### src/rtl/mult_div_unit.sv
// Iterative HI/LO multiply/divide unit: shift-add multiply and restoring divide on
// magnitudes, with a final sign-fix cycle before HI/LO are written.
module mult_div_unit #(
  parameter int WIDTH = 32
) (
  input  logic             clk,
  input  logic             rst_n,
  input  logic             start,
  input  logic [2:0]       op,
  input  logic [WIDTH-1:0] rs_data,
  input  logic [WIDTH-1:0] rt_data,
  output logic             busy,
  output logic             done,
  output logic             div_by_zero,
  output logic [WIDTH-1:0] hi,
  output logic [WIDTH-1:0] lo
);

  // state  | meaning
  // IDLE   | waiting for start; MTHI/MTLO complete here
  // CALC   | one multiply/divide iteration per cycle
  // SIGN   | apply result signs, write HI/LO, pulse done
  localparam logic [1:0] S_IDLE = 2'd0;
  localparam logic [1:0] S_CALC = 2'd1;
  localparam logic [1:0] S_SIGN = 2'd2;

  localparam int CW = $clog2(WIDTH + 1);
  localparam logic [WIDTH-1:0]   ONE  = WIDTH'(1);
  localparam logic [2*WIDTH-1:0] ONE2 = (2 * WIDTH)'(1);

  logic [1:0]       state_q, state_d;
  logic [CW-1:0]    cnt_q, cnt_d;
  logic [WIDTH-1:0] mcand_q, mcand_d;
  logic [WIDTH-1:0] acc_hi_q, acc_hi_d;
  logic [WIDTH-1:0] acc_lo_q, acc_lo_d;
  logic             is_div_q, is_div_d;
  logic             neg_q, neg_d;
  logic             neg_rem_q, neg_rem_d;
  logic             dz_q, dz_d;
  logic             dbz_q, dbz_d;
  logic             done_q, done_d;
  logic [WIDTH-1:0] hi_q, hi_d;
  logic [WIDTH-1:0] lo_q, lo_d;

  logic             rs_neg, rt_neg;
  logic [WIDTH-1:0] rs_mag, rt_mag;
  logic [WIDTH-1:0] mul_addend;
  logic [WIDTH:0]   mul_sum;
  logic [WIDTH:0]   rem_sh;
  logic [WIDTH:0]   div_diff;
  logic [2*WIDTH-1:0] prod, prod_neg;

  assign rs_neg = op[0] & rs_data[WIDTH-1];
  assign rt_neg = op[0] & rt_data[WIDTH-1];
  assign rs_mag = rs_neg ? (~rs_data + ONE) : rs_data;
  assign rt_mag = rt_neg ? (~rt_data + ONE) : rt_data;

  assign mul_addend = acc_lo_q[0] ? mcand_q : '0;
  assign mul_sum    = {1'b0, acc_hi_q} + {1'b0, mul_addend};
  assign rem_sh     = {acc_hi_q, acc_lo_q[WIDTH-1]};
  assign div_diff   = rem_sh - {1'b0, mcand_q};
  assign prod       = {acc_hi_q, acc_lo_q};
  assign prod_neg   = ~prod + ONE2;

  always_comb begin
    state_d   = state_q;
    cnt_d     = cnt_q;
    mcand_d   = mcand_q;
    acc_hi_d  = acc_hi_q;
    acc_lo_d  = acc_lo_q;
    is_div_d  = is_div_q;
    neg_d     = neg_q;
    neg_rem_d = neg_rem_q;
    dz_d      = dz_q;
    dbz_d     = dbz_q;
    done_d    = 1'b0;
    hi_d      = hi_q;
    lo_d      = lo_q;

    case (state_q)
      S_IDLE: begin
        if (start && !op[2]) begin
          state_d   = S_CALC;
          cnt_d     = CW'(WIDTH);
          is_div_d  = op[1];
          neg_d     = rs_neg ^ rt_neg;
          neg_rem_d = rs_neg;
          dz_d      = op[1] && (rt_data == '0);
          dbz_d     = 1'b0;
          mcand_d   = rt_mag;
          acc_hi_d  = '0;
          // With a zero divisor the raw dividend shifts straight into the remainder.
          acc_lo_d  = (op[1] && (rt_data == '0)) ? rs_data : rs_mag;
        end else if (start && !op[1]) begin
          if (op[0]) lo_d = rs_data;
          else       hi_d = rs_data;
          done_d = 1'b1;
          dbz_d  = 1'b0;
        end
      end

      S_CALC: begin
        cnt_d = cnt_q - CW'(1);
        if (is_div_q) begin
          if (rem_sh >= {1'b0, mcand_q}) begin
            acc_hi_d = div_diff[WIDTH-1:0];
            acc_lo_d = {acc_lo_q[WIDTH-2:0], 1'b1};
          end else begin
            acc_hi_d = rem_sh[WIDTH-1:0];
            acc_lo_d = {acc_lo_q[WIDTH-2:0], 1'b0};
          end
        end else begin
          acc_hi_d = mul_sum[WIDTH:1];
          acc_lo_d = {mul_sum[0], acc_lo_q[WIDTH-1:1]};
        end
        if (cnt_q == CW'(1)) state_d = S_SIGN;
      end

      S_SIGN: begin
        if (!is_div_q) begin
          {hi_d, lo_d} = neg_q ? prod_neg : prod;
        end else if (dz_q) begin
          hi_d = acc_hi_q;
          lo_d = acc_lo_q;
        end else begin
          lo_d = neg_q     ? (~acc_lo_q + ONE) : acc_lo_q;
          hi_d = neg_rem_q ? (~acc_hi_q + ONE) : acc_hi_q;
        end
        dbz_d   = dz_q;
        done_d  = 1'b1;
        state_d = S_IDLE;
      end

      default: state_d = S_IDLE;
    endcase
  end

  always_ff @(posedge clk) begin
    if (!rst_n) begin
      state_q   <= S_IDLE;
      cnt_q     <= '0;
      mcand_q   <= '0;
      acc_hi_q  <= '0;
      acc_lo_q  <= '0;
      is_div_q  <= 1'b0;
      neg_q     <= 1'b0;
      neg_rem_q <= 1'b0;
      dz_q      <= 1'b0;
      dbz_q     <= 1'b0;
      done_q    <= 1'b0;
      hi_q      <= '0;
      lo_q      <= '0;
    end else begin
      state_q   <= state_d;
      cnt_q     <= cnt_d;
      mcand_q   <= mcand_d;
      acc_hi_q  <= acc_hi_d;
      acc_lo_q  <= acc_lo_d;
      is_div_q  <= is_div_d;
      neg_q     <= neg_d;
      neg_rem_q <= neg_rem_d;
      dz_q      <= dz_d;
      dbz_q     <= dbz_d;
      done_q    <= done_d;
      hi_q      <= hi_d;
      lo_q      <= lo_d;
    end
  end

  assign busy        = (state_q != S_IDLE);
  assign done        = done_q;
  assign div_by_zero = dbz_q;
  assign hi          = hi_q;
  assign lo          = lo_q;

endmodule

### config.mk
export PLATFORM = ihp-sg13g2
export DESIGN_NAME = mult_div_unit
export DESIGN_NICKNAME = d
export VERILOG_FILES = /design/src/rtl/mult_div_unit.sv
export SDC_FILE = /design/constraint.sdc
export NUM_CORES = 1
export LEC_CHECK = 0
export ABC_AREA = 1
export BUFFER_PORTS_ARGS = -buffer_cell sg13g2_buf_2
export CORE_UTILIZATION = 56
export DETAILED_ROUTE_END_ITERATION = 6
export GPL_TIMING_DRIVEN = 0
export MAX_ROUTING_LAYER = Metal4
export PLACE_DENSITY = 0.79
export SETUP_SLACK_MARGIN = 0.3
export SYNTH_ARGS = -nofsm -noshare
export SYNTH_HDL_FRONTEND = slang
export SYNTH_SLANG_ARGS = --single-unit
### constraint.sdc
create_clock -name clk -period 3.4 [get_ports clk]
set_input_delay 0.17 -clock clk [delete_from_list [all_inputs] [get_ports clk]]
set_output_delay 0.17 -clock clk [all_outputs]
set_load 0.1 [all_outputs]
# Word-level counts from Yosys, hierarchy flattened
# Index checks and enable logic that the tools add are counted.
totals:
  register_bits: 174
  elab_cells: 94
  out_inout_bits: 67
  input_bits: 70
op_classes:
  mux: 38
  bitwise: 8
  addsub: 8
  n_lt_le_gt_ge: 1
  n_eq_ne: 10
  n_reduce_logical: 16
op_table:
  columns: ["op", "count"]
  rows:
  - ["$mux W32", 21]
  - ["$pmux W32 S2", 4]
  - ["$add A32 B1 Y32 const B", 4]
  - ["$not A32 Y32", 4]
  - ["$add A64 B1 Y64 const B", 1]
  - ["$mux W64", 1]
  - ["$not A64 Y64", 1]
  - ["$add A32 B32 Y33", 1]
  - ["$ge A33 B32 Y1", 1]
  - ["$logic_not A32 Y1", 1]
  - ["$sub A32 B32 Y32", 1]
  - ["$ne A2 B2 Y1 const B", 6]
  - ["$pmux W6 S2", 1]
  - ["$reduce_and A2 Y1", 4]
  - ["$reduce_and A4 Y1", 2]
  - ["$eq A6 B1 Y1 const B", 1]
  - ["$mux W6", 1]
  - ["$reduce_bool A2 Y1", 3]
  - ["$sub A6 B1 Y6 const B", 1]
  - ["$mux W1", 5]
  - ["$mux W2", 2]
  - ["$pmux W1 S2", 2]
  - ["$pmux W2 S2", 1]
  - ["$logic_and A1 B1 Y1", 3]
  - ["other kinds (7)", 9]

# Longest topological paths before layout
# Gate-level depths: netlist (run 1).
depth:
  ltp_word: 6
  ltp_mapped: 44
  mapped_depth_nobuf: 42

# Worst setup path after synthesis (run 1)
# No wires, ideal clock.
synth_path:
  kind: "register -> register"
  from: "register acc_lo_q[0]"
  to: "register hi_q[29] (netlist: hi[29])"
  t_arrival_ps: 3278
  slack_ps: -3
  n_path_buf: 1
  stages_incl_launch_ff: 43
  required_time_ps: 3276
  path_cell_list: "dfrbpq_1 -> buf_8 -> nor3_2 -> nand2_2 -> nor2_2 -> nand2_2 -> nor2_2 -> nand3_1 -> nor2_2 -> nand2_2 -> nor2_2 -> nand2_2 -> nor2_2 -> inv_2 -> nor2_2 -> nand2_2 -> nor2_2 -> nand2_2 -> [... 7 more ...] -> inv_2 -> nor2_2 -> nand2_2 -> nor2_2 -> nand2_2 -> nor2_2 -> nand2_2 -> nor2_2 -> nand2_2 -> nand2_2 -> inv_4 -> nor3_2 -> nand3_1 -> nand2b_2 -> or2_1 -> nand3_1 -> nand3b_1 -> a21oi_2"
synth_between:
  elab_chain_cells: 5
synth_lines:
  columns: ["item", "line_no", "text"]
  rows:
  - ["from (decl)", "35", "logic [WIDTH-1:0] acc_lo_q, acc_lo_d;"]
  - ["from (signal assigned)", "158", "acc_lo_q <= acc_lo_d;"]
  - ["$not A64 Y64", "63", "assign prod_neg = ~prod + ONE2;"]
  - ["$add A64 B1 Y64", "63", null]
  - ["$mux W64", "121", "{hi_d, lo_d} = neg_q ? prod_neg : prod;"]
  - ["$mux W32", "120", "if (!is_div_q) begin"]
  - ["$pmux W32 S2", "80", "case (state_q)"]
  - ["to (signal assigned)", "165", "hi_q <= hi_d;"]
  - ["to (decl)", "42", "logic [WIDTH-1:0] hi_q, hi_d;"]
# Every way passes these cells.
# A chain may end at the register's enable or synchronous reset.

# Final worst setup path (run 1)
layout_path:
  from: "register acc_lo_q[0]"
  to: "register acc_hi_q[29]"
layout_between:
  elab_chain_cells: 4
layout_lines:
  columns: ["item", "line_no", "text"]
  rows:
  - ["$mux W32", "58", "assign mul_addend = acc_lo_q[0] ? mcand_q : '0;"]
  - ["$add A32 B32 Y33", "59", "assign mul_sum = {1'b0, acc_hi_q} + {1'b0, mul_addend};"]
  - ["$mux W32", "104", "if (is_div_q) begin"]
  - ["$pmux W32 S2", "80", null]
  - ["to (signal assigned)", "157", "acc_hi_q <= acc_hi_d;"]
  - ["to (decl)", "34", "logic [WIDTH-1:0] acc_hi_q, acc_hi_d;"]
# Every way passes these cells.

==> flow_summary.ini, run 1 <==
[floorplanning]
die_width_um = 250
rows = 56
die_area_um2 = 62400
coreArea_um2 = 45300
initial_core_util_pct = 57.0
die_y_um = 250
tapCellCount = 0
ios = 137

[worst_setup_path]
crit_start = acc_lo_q[0]$_SDFFE_PN0P_
start_kind = flip-flop
timing.rr.start = acc_lo_q[0]$_SDFFE_PN0P_
cpPeakStageDelay_ps = 490
worstSetupPathType = reg -> reg
crit_arrival_ps = 5920
critPathMaxFanout = 4
end_kind = flip-flop
cp.required_ps = 3670
crit_slowest_cell = nor2b_1
cp_common_cell = nand2_1

[power_and_ir_drop]
internal_power_mw = 5.20
seq_power_share_pct = 39.8
powerDensity_nw_per_um2 = 189
swShare_pct = 30.9
pwr-share-clk_pct = 30.4
pwr-share-comb_pct = 29.8
vdd_drop_max_mv = 5.00
p_leak_nw = 755
p_sw_mw = 2.33

[sta]
tightest_slew_ps = 787
max_freq_ghz = 0.177
setup_violations = 104
rsz0062_at_grt = yes
skew_ps = 35.2
tns_ps = -107530
fanout_violations = 1
final_max_slew_viol_count = 0
layout_min_cycle_time_ps = 5650
max_slew_margin_pct = 68.6
hold_viol_final = 0
timing.final.crit_share_pct = 166
finalWorstSetupSlack_ps = -2250

[finish]
layout.cells.non_filler = 3548
area_growth_pct = 53.9
design_area_um2 = 39800
final_nets = 3605
final_core_util_pct = 87.8
fill_cells = 1287
drive_above_1_share_pct = 19.1

[routing]
vias = 26900
route.detailed.drc = 676
drtAntennaViolNets = 0
via_per_inst = 7.58
postRouteWirelength_um = 141000
wl_per_cell_um = 39.7
dr.first_iter.drc_count = 5433
dr.pass1.iters = 7

[placement]
port_buffers = 103
dp_hpwl_um = 59300
place_inst = 2580
gp_congestion = 0.606
dpl_cell_area_um2 = 29000

[synth]
synth.avg_cell_area_um2 = 11.8
yosys_register_bits = 174
synth_cells = 2187
ys_types = 33
synth_flop_cell = dfrbpq_1
synth_warnings = 1
ys_seq_area_share_pct = 33.0
syn_area_um2 = 25800

[cts]
cts-buffers-inserted = 49
insertion_delay_ps = 420
cts_sinks = 174
root_buffer = buf_8
cts_tree = built
h-tree-depth = 5
clkTransAtPathRegs_ps = 40
cts.path.max_buffers = 3

[grt]
grt_pass1_wl_um = 146000
track_usage_pct = 28.5
antenna_found_initial = 1
grt_max_degree = 17
grt_pass1_vias = 20000
overflow = 0

[status]
violations = design-rule violations, max-fanout violations, negative setup slack
outcome = complete, but fails checks

[worst_hold_path]
hp-class = in -> reg
worstHoldStart = rt_data[25]

[job]
drv_cap = 0
-- layer usage --
metal   wire length (um)  vias to the layer above  global-route usage (%)
Metal1                 -                     9978                       -
Metal2             48400                    11700                    51.0
Metal3             49800                     5199                    25.7
Metal4             42600                        0                    9.47
Metal5                 0                        -                       -
-- state kept, by name, summed over array words and instances, names as in the netlist --
register and flops:
neg_q 1, hi 32, done 1, state_q 2, cnt_q 6, acc_lo_q 32
lo 32, mcand_q 32, is_div_q 1, div_by_zero 1, dz_q 1, neg_rem_q 1
acc_hi_q 32
-- cell families (layout without fill, tap and decap cells) --
kind of cell | after synthesis | after routing | synth area share, %
buffers and inverters | 421 | 1608 | 10.7
other | 1 | 175 | 0.0281
and+or+nand+nor | 886 | 886 | 29.0
DFF | 174 | 174 | 33.0
AOI/OAI and AO/OA | 641 | 641 | 23.7
xor gates and xnor gates | 64 | 64 | 3.60
-- power groups by stage --
stage          logic (mW)  registers, mW  clock network [mW]
2_1_floorplan       0.627           3.12                   0
3_3_place_gp        0.978           3.01                   0
3_5_place_dp         1.06           3.01                   0
4_1_cts              1.50           2.99                2.14
5_1_grt              2.25           3.00                2.30
6_report             2.24           3.00                2.29
-- critical path, delay by kind of cell (launching register included) --
family | cells | cell delay [ps]
and+or+nand+nor | 33 | 4620
buffers and inverters | 4 | 560
DFF | 1 | 190
xor gates and xnor gates | 1 | 110
-- metrics by stage --
step | hold slack, ps | setup WS [ps] | total power [mW]
after CTS | 3.12 | -373 | 6.62
after global placement | 284 | -658 | 3.98
after floorplan | 269 | -2.65 | 3.75
after global routing | 21.0 | -1910 | 7.56
after detailed placement | 296 | -1010 | 4.07
final | 18.3 | -2250 | 7.53
-- cells in the final DEF, fill, tap and decap left out, types with 2 or more instances in the layout --
cell / netlist / layout
buf_4: 2 / 6
xor2_1: 17 / 17
a21oi_1: 331 / 272
tiehi: 1 / 174
dfrbpq_2: 0 / 6
inv_8: 0 / 5
buf_16: 0 / 34
nand2_1: 314 / 231
nor2b_1: 42 / 36
o21ai_1: 224 / 224
inv_1: 195 / 193
nor4_1: 5 / 4
inv_2: 5 / 14
nand4_1: 11 / 11
inv_4: 1 / 3
nor2_1: 180 / 139
nand2_2: 17 / 100
a22oi_1: 41 / 41
a221oi_1: 31 / 31
buf_1: 208 / 978
nand3b_1: 61 / 61
nand2b_2: 1 / 2
dlygate4sd3_1: 0 / 7
nand2b_1: 33 / 32
a21oi_2: 4 / 63
a21o_1: 10 / 10
or2_1: 3 / 3
nor3_1: 41 / 33
nand3_1: 153 / 153
dfrbpq_1: 174 / 168
buf_2: 8 / 292
xnor2_1: 47 / 47
nor3_2: 3 / 11
buf_8: 2 / 76
nor2_2: 16 / 57
and3_1: 5 / 5
nor2b_2: 0 / 6
-- cell type report --
type	instances	area [um^2]	share of cell area [%]
multi-input combinational	1591	15400	38.7
timing repair buffer	1124	9880	24.8
sequential	174	8530	21.5
buffer	220	1900	4.77
clock buffer	49	1500	3.78
tie	174	1260	3.18
inverter	201	1200	3.02
clock inverter	14	76.2	0.192
antenna	1	5.44	0.0137
-- timing repair --
action | 4_1_cts | 5_1_grt
pin swaps | 77 | 110
setup buffers | 671 | 226
gates resized for setup | 188 | 354
endpoints found under the hold margin | 6 | 1
hold buffers | 6 | 1
endpoints found under the setup margin | 99 | 108
-- cells in the mapped netlist (11+ instances only) --
cell | number | area (um^2)
buf_1 | 208 | 1510
nand3b_1 | 61 | 775
nor2_2 | 16 | 174
nor2_1 | 180 | 1310
a22oi_1 | 41 | 445
xnor2_1 | 47 | 682
dfrbpq_1 | 174 | 8520
xor2_1 | 17 | 247
nand2b_1 | 33 | 299
nor2b_1 | 42 | 381
nand3_1 | 153 | 1390
nand2_1 | 314 | 2280
nand2_2 | 17 | 185
o21ai_1 | 224 | 2030
inv_1 | 195 | 1060
nor3_1 | 41 | 372
a21oi_1 | 331 | 3000
a221oi_1 | 31 | 450
nand4_1 | 11 | 120
-- worst paths after layout --
kind | slack, ps | to | cells after the start
worst min register to register | 310 | lo[0]$_SDFFE_PN0P_ | 2
worst max-delay path | -2250 | acc_hi_q[29]$_SDFFE_PN0P_ | 38
worst min-delay path | 20 | mcand_q[25]$_SDFFE_PN0P_ | 3
worst max register to register | -2250 | acc_hi_q[29]$_SDFFE_PN0P_ | 38
(Power assumes the default switching activity.)
==> run 2, diff against run 1 <==
CTS_BUF_LIST = sg13g2_buf_16   (was not set)
==> run 2 against run 1 <==
  * The flow still finishes with violations (design-rule violations, max-fanout violations, negative setup slack)
  * Register-to-register slack improved by 660 ps
  * Largest power group is now the clock network
  * Clock power increased by 34%
  * Via count decreased by 0.84%
  * Critical path type unchanged
  * Utilization increased by 2.1 points
  * Critical endpoint is now acc_hi_q[3]$_SDFFE_PN0P_
==> flow_summary.ini, run 2 (synthesis gave the netlist of run 1 again) <==
[worst_setup_path]
critPathMaxFanout = 5
crit_start = mcand_q[1]$_SDFFE_PN0P_
cp.required_ps = 3640
r2r-end = acc_hi_q[3]$_SDFFE_PN0P_
end_kind = flip-flop
cpPeakStageDelay_ps = 300
crit_slowest_cell = dfrbpq_1
cp_common_cell = buf_1
worstSetupPathType = reg -> reg
ff2ff_path_depth = 58
start_kind = flip-flop
r2r_setup_slack_ps = -1600
timing.rr.start = mcand_q[1]$_SDFFE_PN0P_
crit_arrival_ps = 5240

[routing]
dr.pass1.iters = 7
postRouteWirelength_um = 137000
vias = 26700
dr.first_iter.drc_count = 5038
wl_metal3_um = 47500
via_per_inst = 7.54
route.detailed.drc = 26
wl_per_cell_um = 38.9
dr_wl_metal4_um = 41300
drtAntennaViolNets = 0
drt-metal2-wl_um = 48500

[cts]
insertion_delay_ps = 360
cts-buffers-inserted = 49
h-tree-depth = 5
cts_sinks = 174
cts.path.max_buffers = 3
clkTransAtPathRegs_ps = 30
cts_tree = built
root_buffer = buf_16

[floorplanning]
die_area_um2 = 62400
coreArea_um2 = 45300
rows = 56
die_width_um = 250
initial_core_util_pct = 57.0
ios = 137
tapCellCount = 0
die_y_um = 250

[job]
drv_cap = 0

[placement]
pre_cts_slack_ps = -1010
gp_congestion = 0.606
dp_hpwl_um = 59300
port_buffers = 103
dpl_cell_area_um2 = 29000
place_inst = 2580

[sta]
layout_min_cycle_time_ps = 5000
rsz0062_at_grt = yes
finalWorstSetupSlack_ps = -1600
final_max_slew_viol_count = 0
timing.final.crit_share_pct = 147
hold_viol_final = 0
skew_ps = 62.0
tightest_slew_ps = 508
whs_ps = 75.7
max_slew_margin_pct = 79.7
setup_violations = 106
max_freq_ghz = 0.200
fanout_violations = 1

[finish]
layout.cells.non_filler = 3534
diodes = 0
area_growth_pct = 57.6
final_cell_mix = buf_1, buf_2, a21oi_1
final_nets = 3592
drive_above_1_share_pct = 19.7
final_core_util_pct = 89.8
layout_commonest_cell = buf_1
design_area_um2 = 40700

[power_and_ir_drop]
vdd_drop_max_mv = 8.59
internal_power_mw = 5.98
seq_power_share_pct = 35.8
p_sw_mw = 2.42
powerDensity_nw_per_um2 = 206
swShare_pct = 28.8
p_leak_nw = 740
pwr-share-comb_pct = 27.4
pwr-share-clk_pct = 36.7

[grt]
overflow = 0
antenna_found_initial = 0
grt_max_degree = 17
grt_pass1_vias = 19300
track_usage_pct = 27.0
grt_pass1_wl_um = 139000

[worst_hold_path]
hp-class = in -> reg
worstHoldStart = rt_data[8]
worst_hold_path.num_cells = 3
holdPathEnd = mcand_q[8]$_SDFFE_PN0P_

[status]
violations = design-rule violations, max-fanout violations, negative setup slack
outcome = complete, but fails checks
-- run 2: how the worst max path moves through the flow --
| stage | endpoint | slack (ps) | cells past startpoint |
|---|---|---|---|
| global route | acc_hi_q[3]$_SDFFE_PN0P_ | -1590 | 58 |
| CTS | hi[29]$_SDFFE_PN0P_ | -310 | 42 |
| floorplan | hi[29]$_SDFFE_PN0P_ | -3 | 42 |
| finish | acc_hi_q[3]$_SDFFE_PN0P_ | -1600 | 58 |
| global placement | acc_lo_q[30]$_SDFFE_PN0P_ | -660 | 34 |
| detailed placement | acc_lo_q[2]$_SDFFE_PN0P_ | -1010 | 35 |
-- run 2: power groups by stage --
stage                     clock [mW]  sequential [mW]  combinational, mW
after floorplan                    0             3.12              0.627
after global placement             0             3.01              0.978
after detailed placement           0             3.01               1.06
after CTS                       2.95             2.99               1.46
after global routing            3.11             3.02               2.35
final                           3.08             3.01               2.31
-- run 2: final cells by class --
type | count | area [um^2]
Multi-Input combinational cell | 1591 | 15400
Timing Repair Buffer | 1111 | 10100
Sequential cell | 174 | 8530
Fill cell | 1151 | 4600
Clock buffer | 49 | 2220
Buffer | 220 | 1930
Tie cell | 174 | 1260
Inverter | 201 | 1190
Clock inverter | 14 | 76.2
-- run 2: stage by stage --
| step | total power [mW] | setup TNS [ps] |
|---|---|---|
| after floorplan | 3.75 | -5.29 |
| after global placement | 3.98 | -37540 |
| after detailed placement | 4.07 | -59740 |
| after CTS | 7.40 | -4280 |
| after global routing | 8.47 | -101620 |
| final | 8.40 | -93160 |
-- run 2: routing by layer --
| metal | global-route usage, % | part of all wire, % | vias to the layer above |
|---|---|---|---|
| Metal5 | - | 0 | - |
| Metal4 | 8.11 | 30 | 0 |
| Metal3 | 25.3 | 35 | 5085 |
| Metal2 | 48.1 | 35 | 11600 |
| Metal1 | - | - | 9936 |
-- run 2: repair_timing --
action | CTS | global route
pin swaps | 84 | 127
setup endpoints to repair | 100 | 110
setup buffers | 581 | 310
gates resized for setup | 132 | 450
hold buffers | 0 | 0
-- run 2: worst max-delay path, delay by kind of cell, from the launching register on --
family / cells / cell delay (ps)
AO/OA/AOI/OAI: 1 / 110
buffers and inverters: 49 / 3890
flip-flops: 1 / 300
AND/OR/NAND/NOR: 8 / 480
==> run 3, diff against run 2 <==
RECOVER_POWER = 25   (was not set)
==> run 3 against run 2 <==
  * The flow still finishes with violations (design-rule violations, max-fanout violations, negative setup slack)
  * Utilization down 0.14 points
  * Final cell count unchanged
  * First-iteration DRC count increased by 0.40%
  * Largest cell class unchanged
==> flow_summary.ini, run 3 (synthesis gave the netlist of run 1 again) <==
[floorplanning]
die_area_um2 = 62400
ios = 137
rows = 56
initial_core_util_pct = 57.0
tapCellCount = 0
die_width_um = 250
coreArea_um2 = 45300
die_y_um = 250

[cts]
clkTransAtPathRegs_ps = 30
cts_sinks = 174
cts_tree = built
h-tree-depth = 5
insertion_delay_ps = 400
cts-buffers-inserted = 49
root_buffer = buf_16
cts.path.max_buffers = 3
postCtsHoldBufs = 0

[status]
violations = design-rule violations, max-fanout violations, negative setup slack
outcome = complete, but fails checks

[power_and_ir_drop]
swShare_pct = 28.9
internal_power_mw = 5.98
pwr-share-comb_pct = 27.4
vdd_drop_max_mv = 8.67
powerDensity_nw_per_um2 = 207
p_leak_nw = 739
p_sw_mw = 2.43
finalPower_mw = 8.41
pwr-share-clk_pct = 36.8
seq_power_share_pct = 35.8

[finish]
final_cell_mix = buf_1, a21oi_1, buf_2
area_growth_pct = 57.3
final_core_util_pct = 89.7
layout_commonest_cell = buf_1
drive_above_1_share_pct = 18.7
diodes = 0
final_nets = 3592

[routing]
route.detailed.drc = 3
via_per_inst = 7.55
wl_per_cell_um = 39.0
dr.first_iter.drc_count = 5058
drtAntennaViolNets = 0
dr.pass1.iters = 7
postRouteWirelength_um = 138000
vias = 26700

[sta]
final_max_slew_viol_count = 0
fanout_violations = 1
max_slew_margin_pct = 80.2
rsz0062_at_grt = yes
max_freq_ghz = 0.201
tns_ps = -91320
hold_viol_final = 0
tightest_slew_ps = 498
setup_violations = 106
timing.final.crit_share_pct = 146
layout_min_cycle_time_ps = 4980
skew_ps = 115
finalWorstSetupSlack_ps = -1580

[worst_setup_path]
worstSetupPathType = reg -> reg
crit_slowest_cell = dfrbpq_1
crit_arrival_ps = 5160
cpPeakStageDelay_ps = 270
cp_common_cell = buf_2
end_kind = flip-flop
cp.required_ps = 3580
critPathMaxFanout = 5
start_kind = flip-flop

[grt]
grt_pass1_wl_um = 139000
grt_pass1_vias = 19300
overflow = 0
antenna_found_initial = 0
grt_max_degree = 17
track_usage_pct = 27.0

[placement]
port_buffers = 103
gp_congestion = 0.606
dp_hpwl_um = 59300

[worst_hold_path]
hp-class = in -> reg

[job]
drv_cap = 0
-- run 3: changes by cell type in the layout (fill, tap and decap cells not counted) --
cell,change
buf_1,+34
buf_2,-34
-- run 3: repair_timing --
| action | CTS | global route |
|---|---|---|
| resized for setup | 132 | 450 |
| setup endpoints to repair | 100 | 110 |
| setup buffers | 581 | 310 |
| cloned | 0 | 0 |
| pin swaps | 84 | 127 |
-- run 3: critical path, delay by kind of cell, from the launching register on --
kind / cells / cell delay, ps
compound gates: 2 / 180
simple gates: 23 / 2090
buf+inv: 25 / 2150
flops: 1 / 270
-- run 3: worst paths after layout --
kind,slack [ps],cells past startpoint,start,to
worst max-delay path,-1580,50,mcand_q[1]$_SDFFE_PN0P_,acc_hi_q[19]$_SDFFE_PN0P_
worst min-delay path,30,3,rt_data[8],mcand_q[8]$_SDFFE_PN0P_
worst max register to register,-1580,50,mcand_q[1]$_SDFFE_PN0P_,acc_hi_q[19]$_SDFFE_PN0P_
worst min register to register,320,2,neg_rem_q$_SDFFE_PN0P_,neg_rem_q$_SDFFE_PN0P_
-- run 3: per-stage QoR --
stage / cells / hold WS [ps] / setup WS (ps) / instance area (um^2)
2_1_floorplan: 2360 / 269 / -2.65 / 27200
3_3_place_gp: 2463 / 284 / -658 / 28100
3_5_place_dp: 2580 / 296 / -1010 / 29000
4_1_cts: 3224 / 64.8 / -313 / 36300
5_1_grt: 3534 / -4.86 / -1590 / 40700
6_report: 3534 / 31.8 / -1580 / 40700
-- run 3: metal layers --
layer   share of wire (%)  routed length [um]  track usage (%)  up-vias
Metal1                  -                   -                -     9922
Metal5                  0                   0                -        -
Metal3                 35               47700             25.3     5150
Metal4                 31               42100             8.11        0
Metal2                 35               48100             48.1    11600
-- run 3: layout make-up --
cell class                 count  area, um^2
buffer                       220        1930
clock buffer                  49        2220
clock inverter                14        76.2
fill                        1172        4660
inverter                     201        1190
multi-input combinational   1591       15400
sequential                   174        8530
tie                          174        1260
timing repair buffer        1111       10000
-- run 3: power by group through the flow --
| stage | Combinational [mW] | Sequential [mW] | Clock, mW |
|---|---|---|---|
| global route | 2.34 | 3.02 | 3.11 |
| floorplan | 0.627 | 3.12 | 0 |
| global placement | 0.978 | 3.01 | 0 |
| finish | 2.30 | 3.01 | 3.09 |
| CTS | 1.46 | 2.99 | 2.95 |
| detailed placement | 1.06 | 3.01 | 0 |
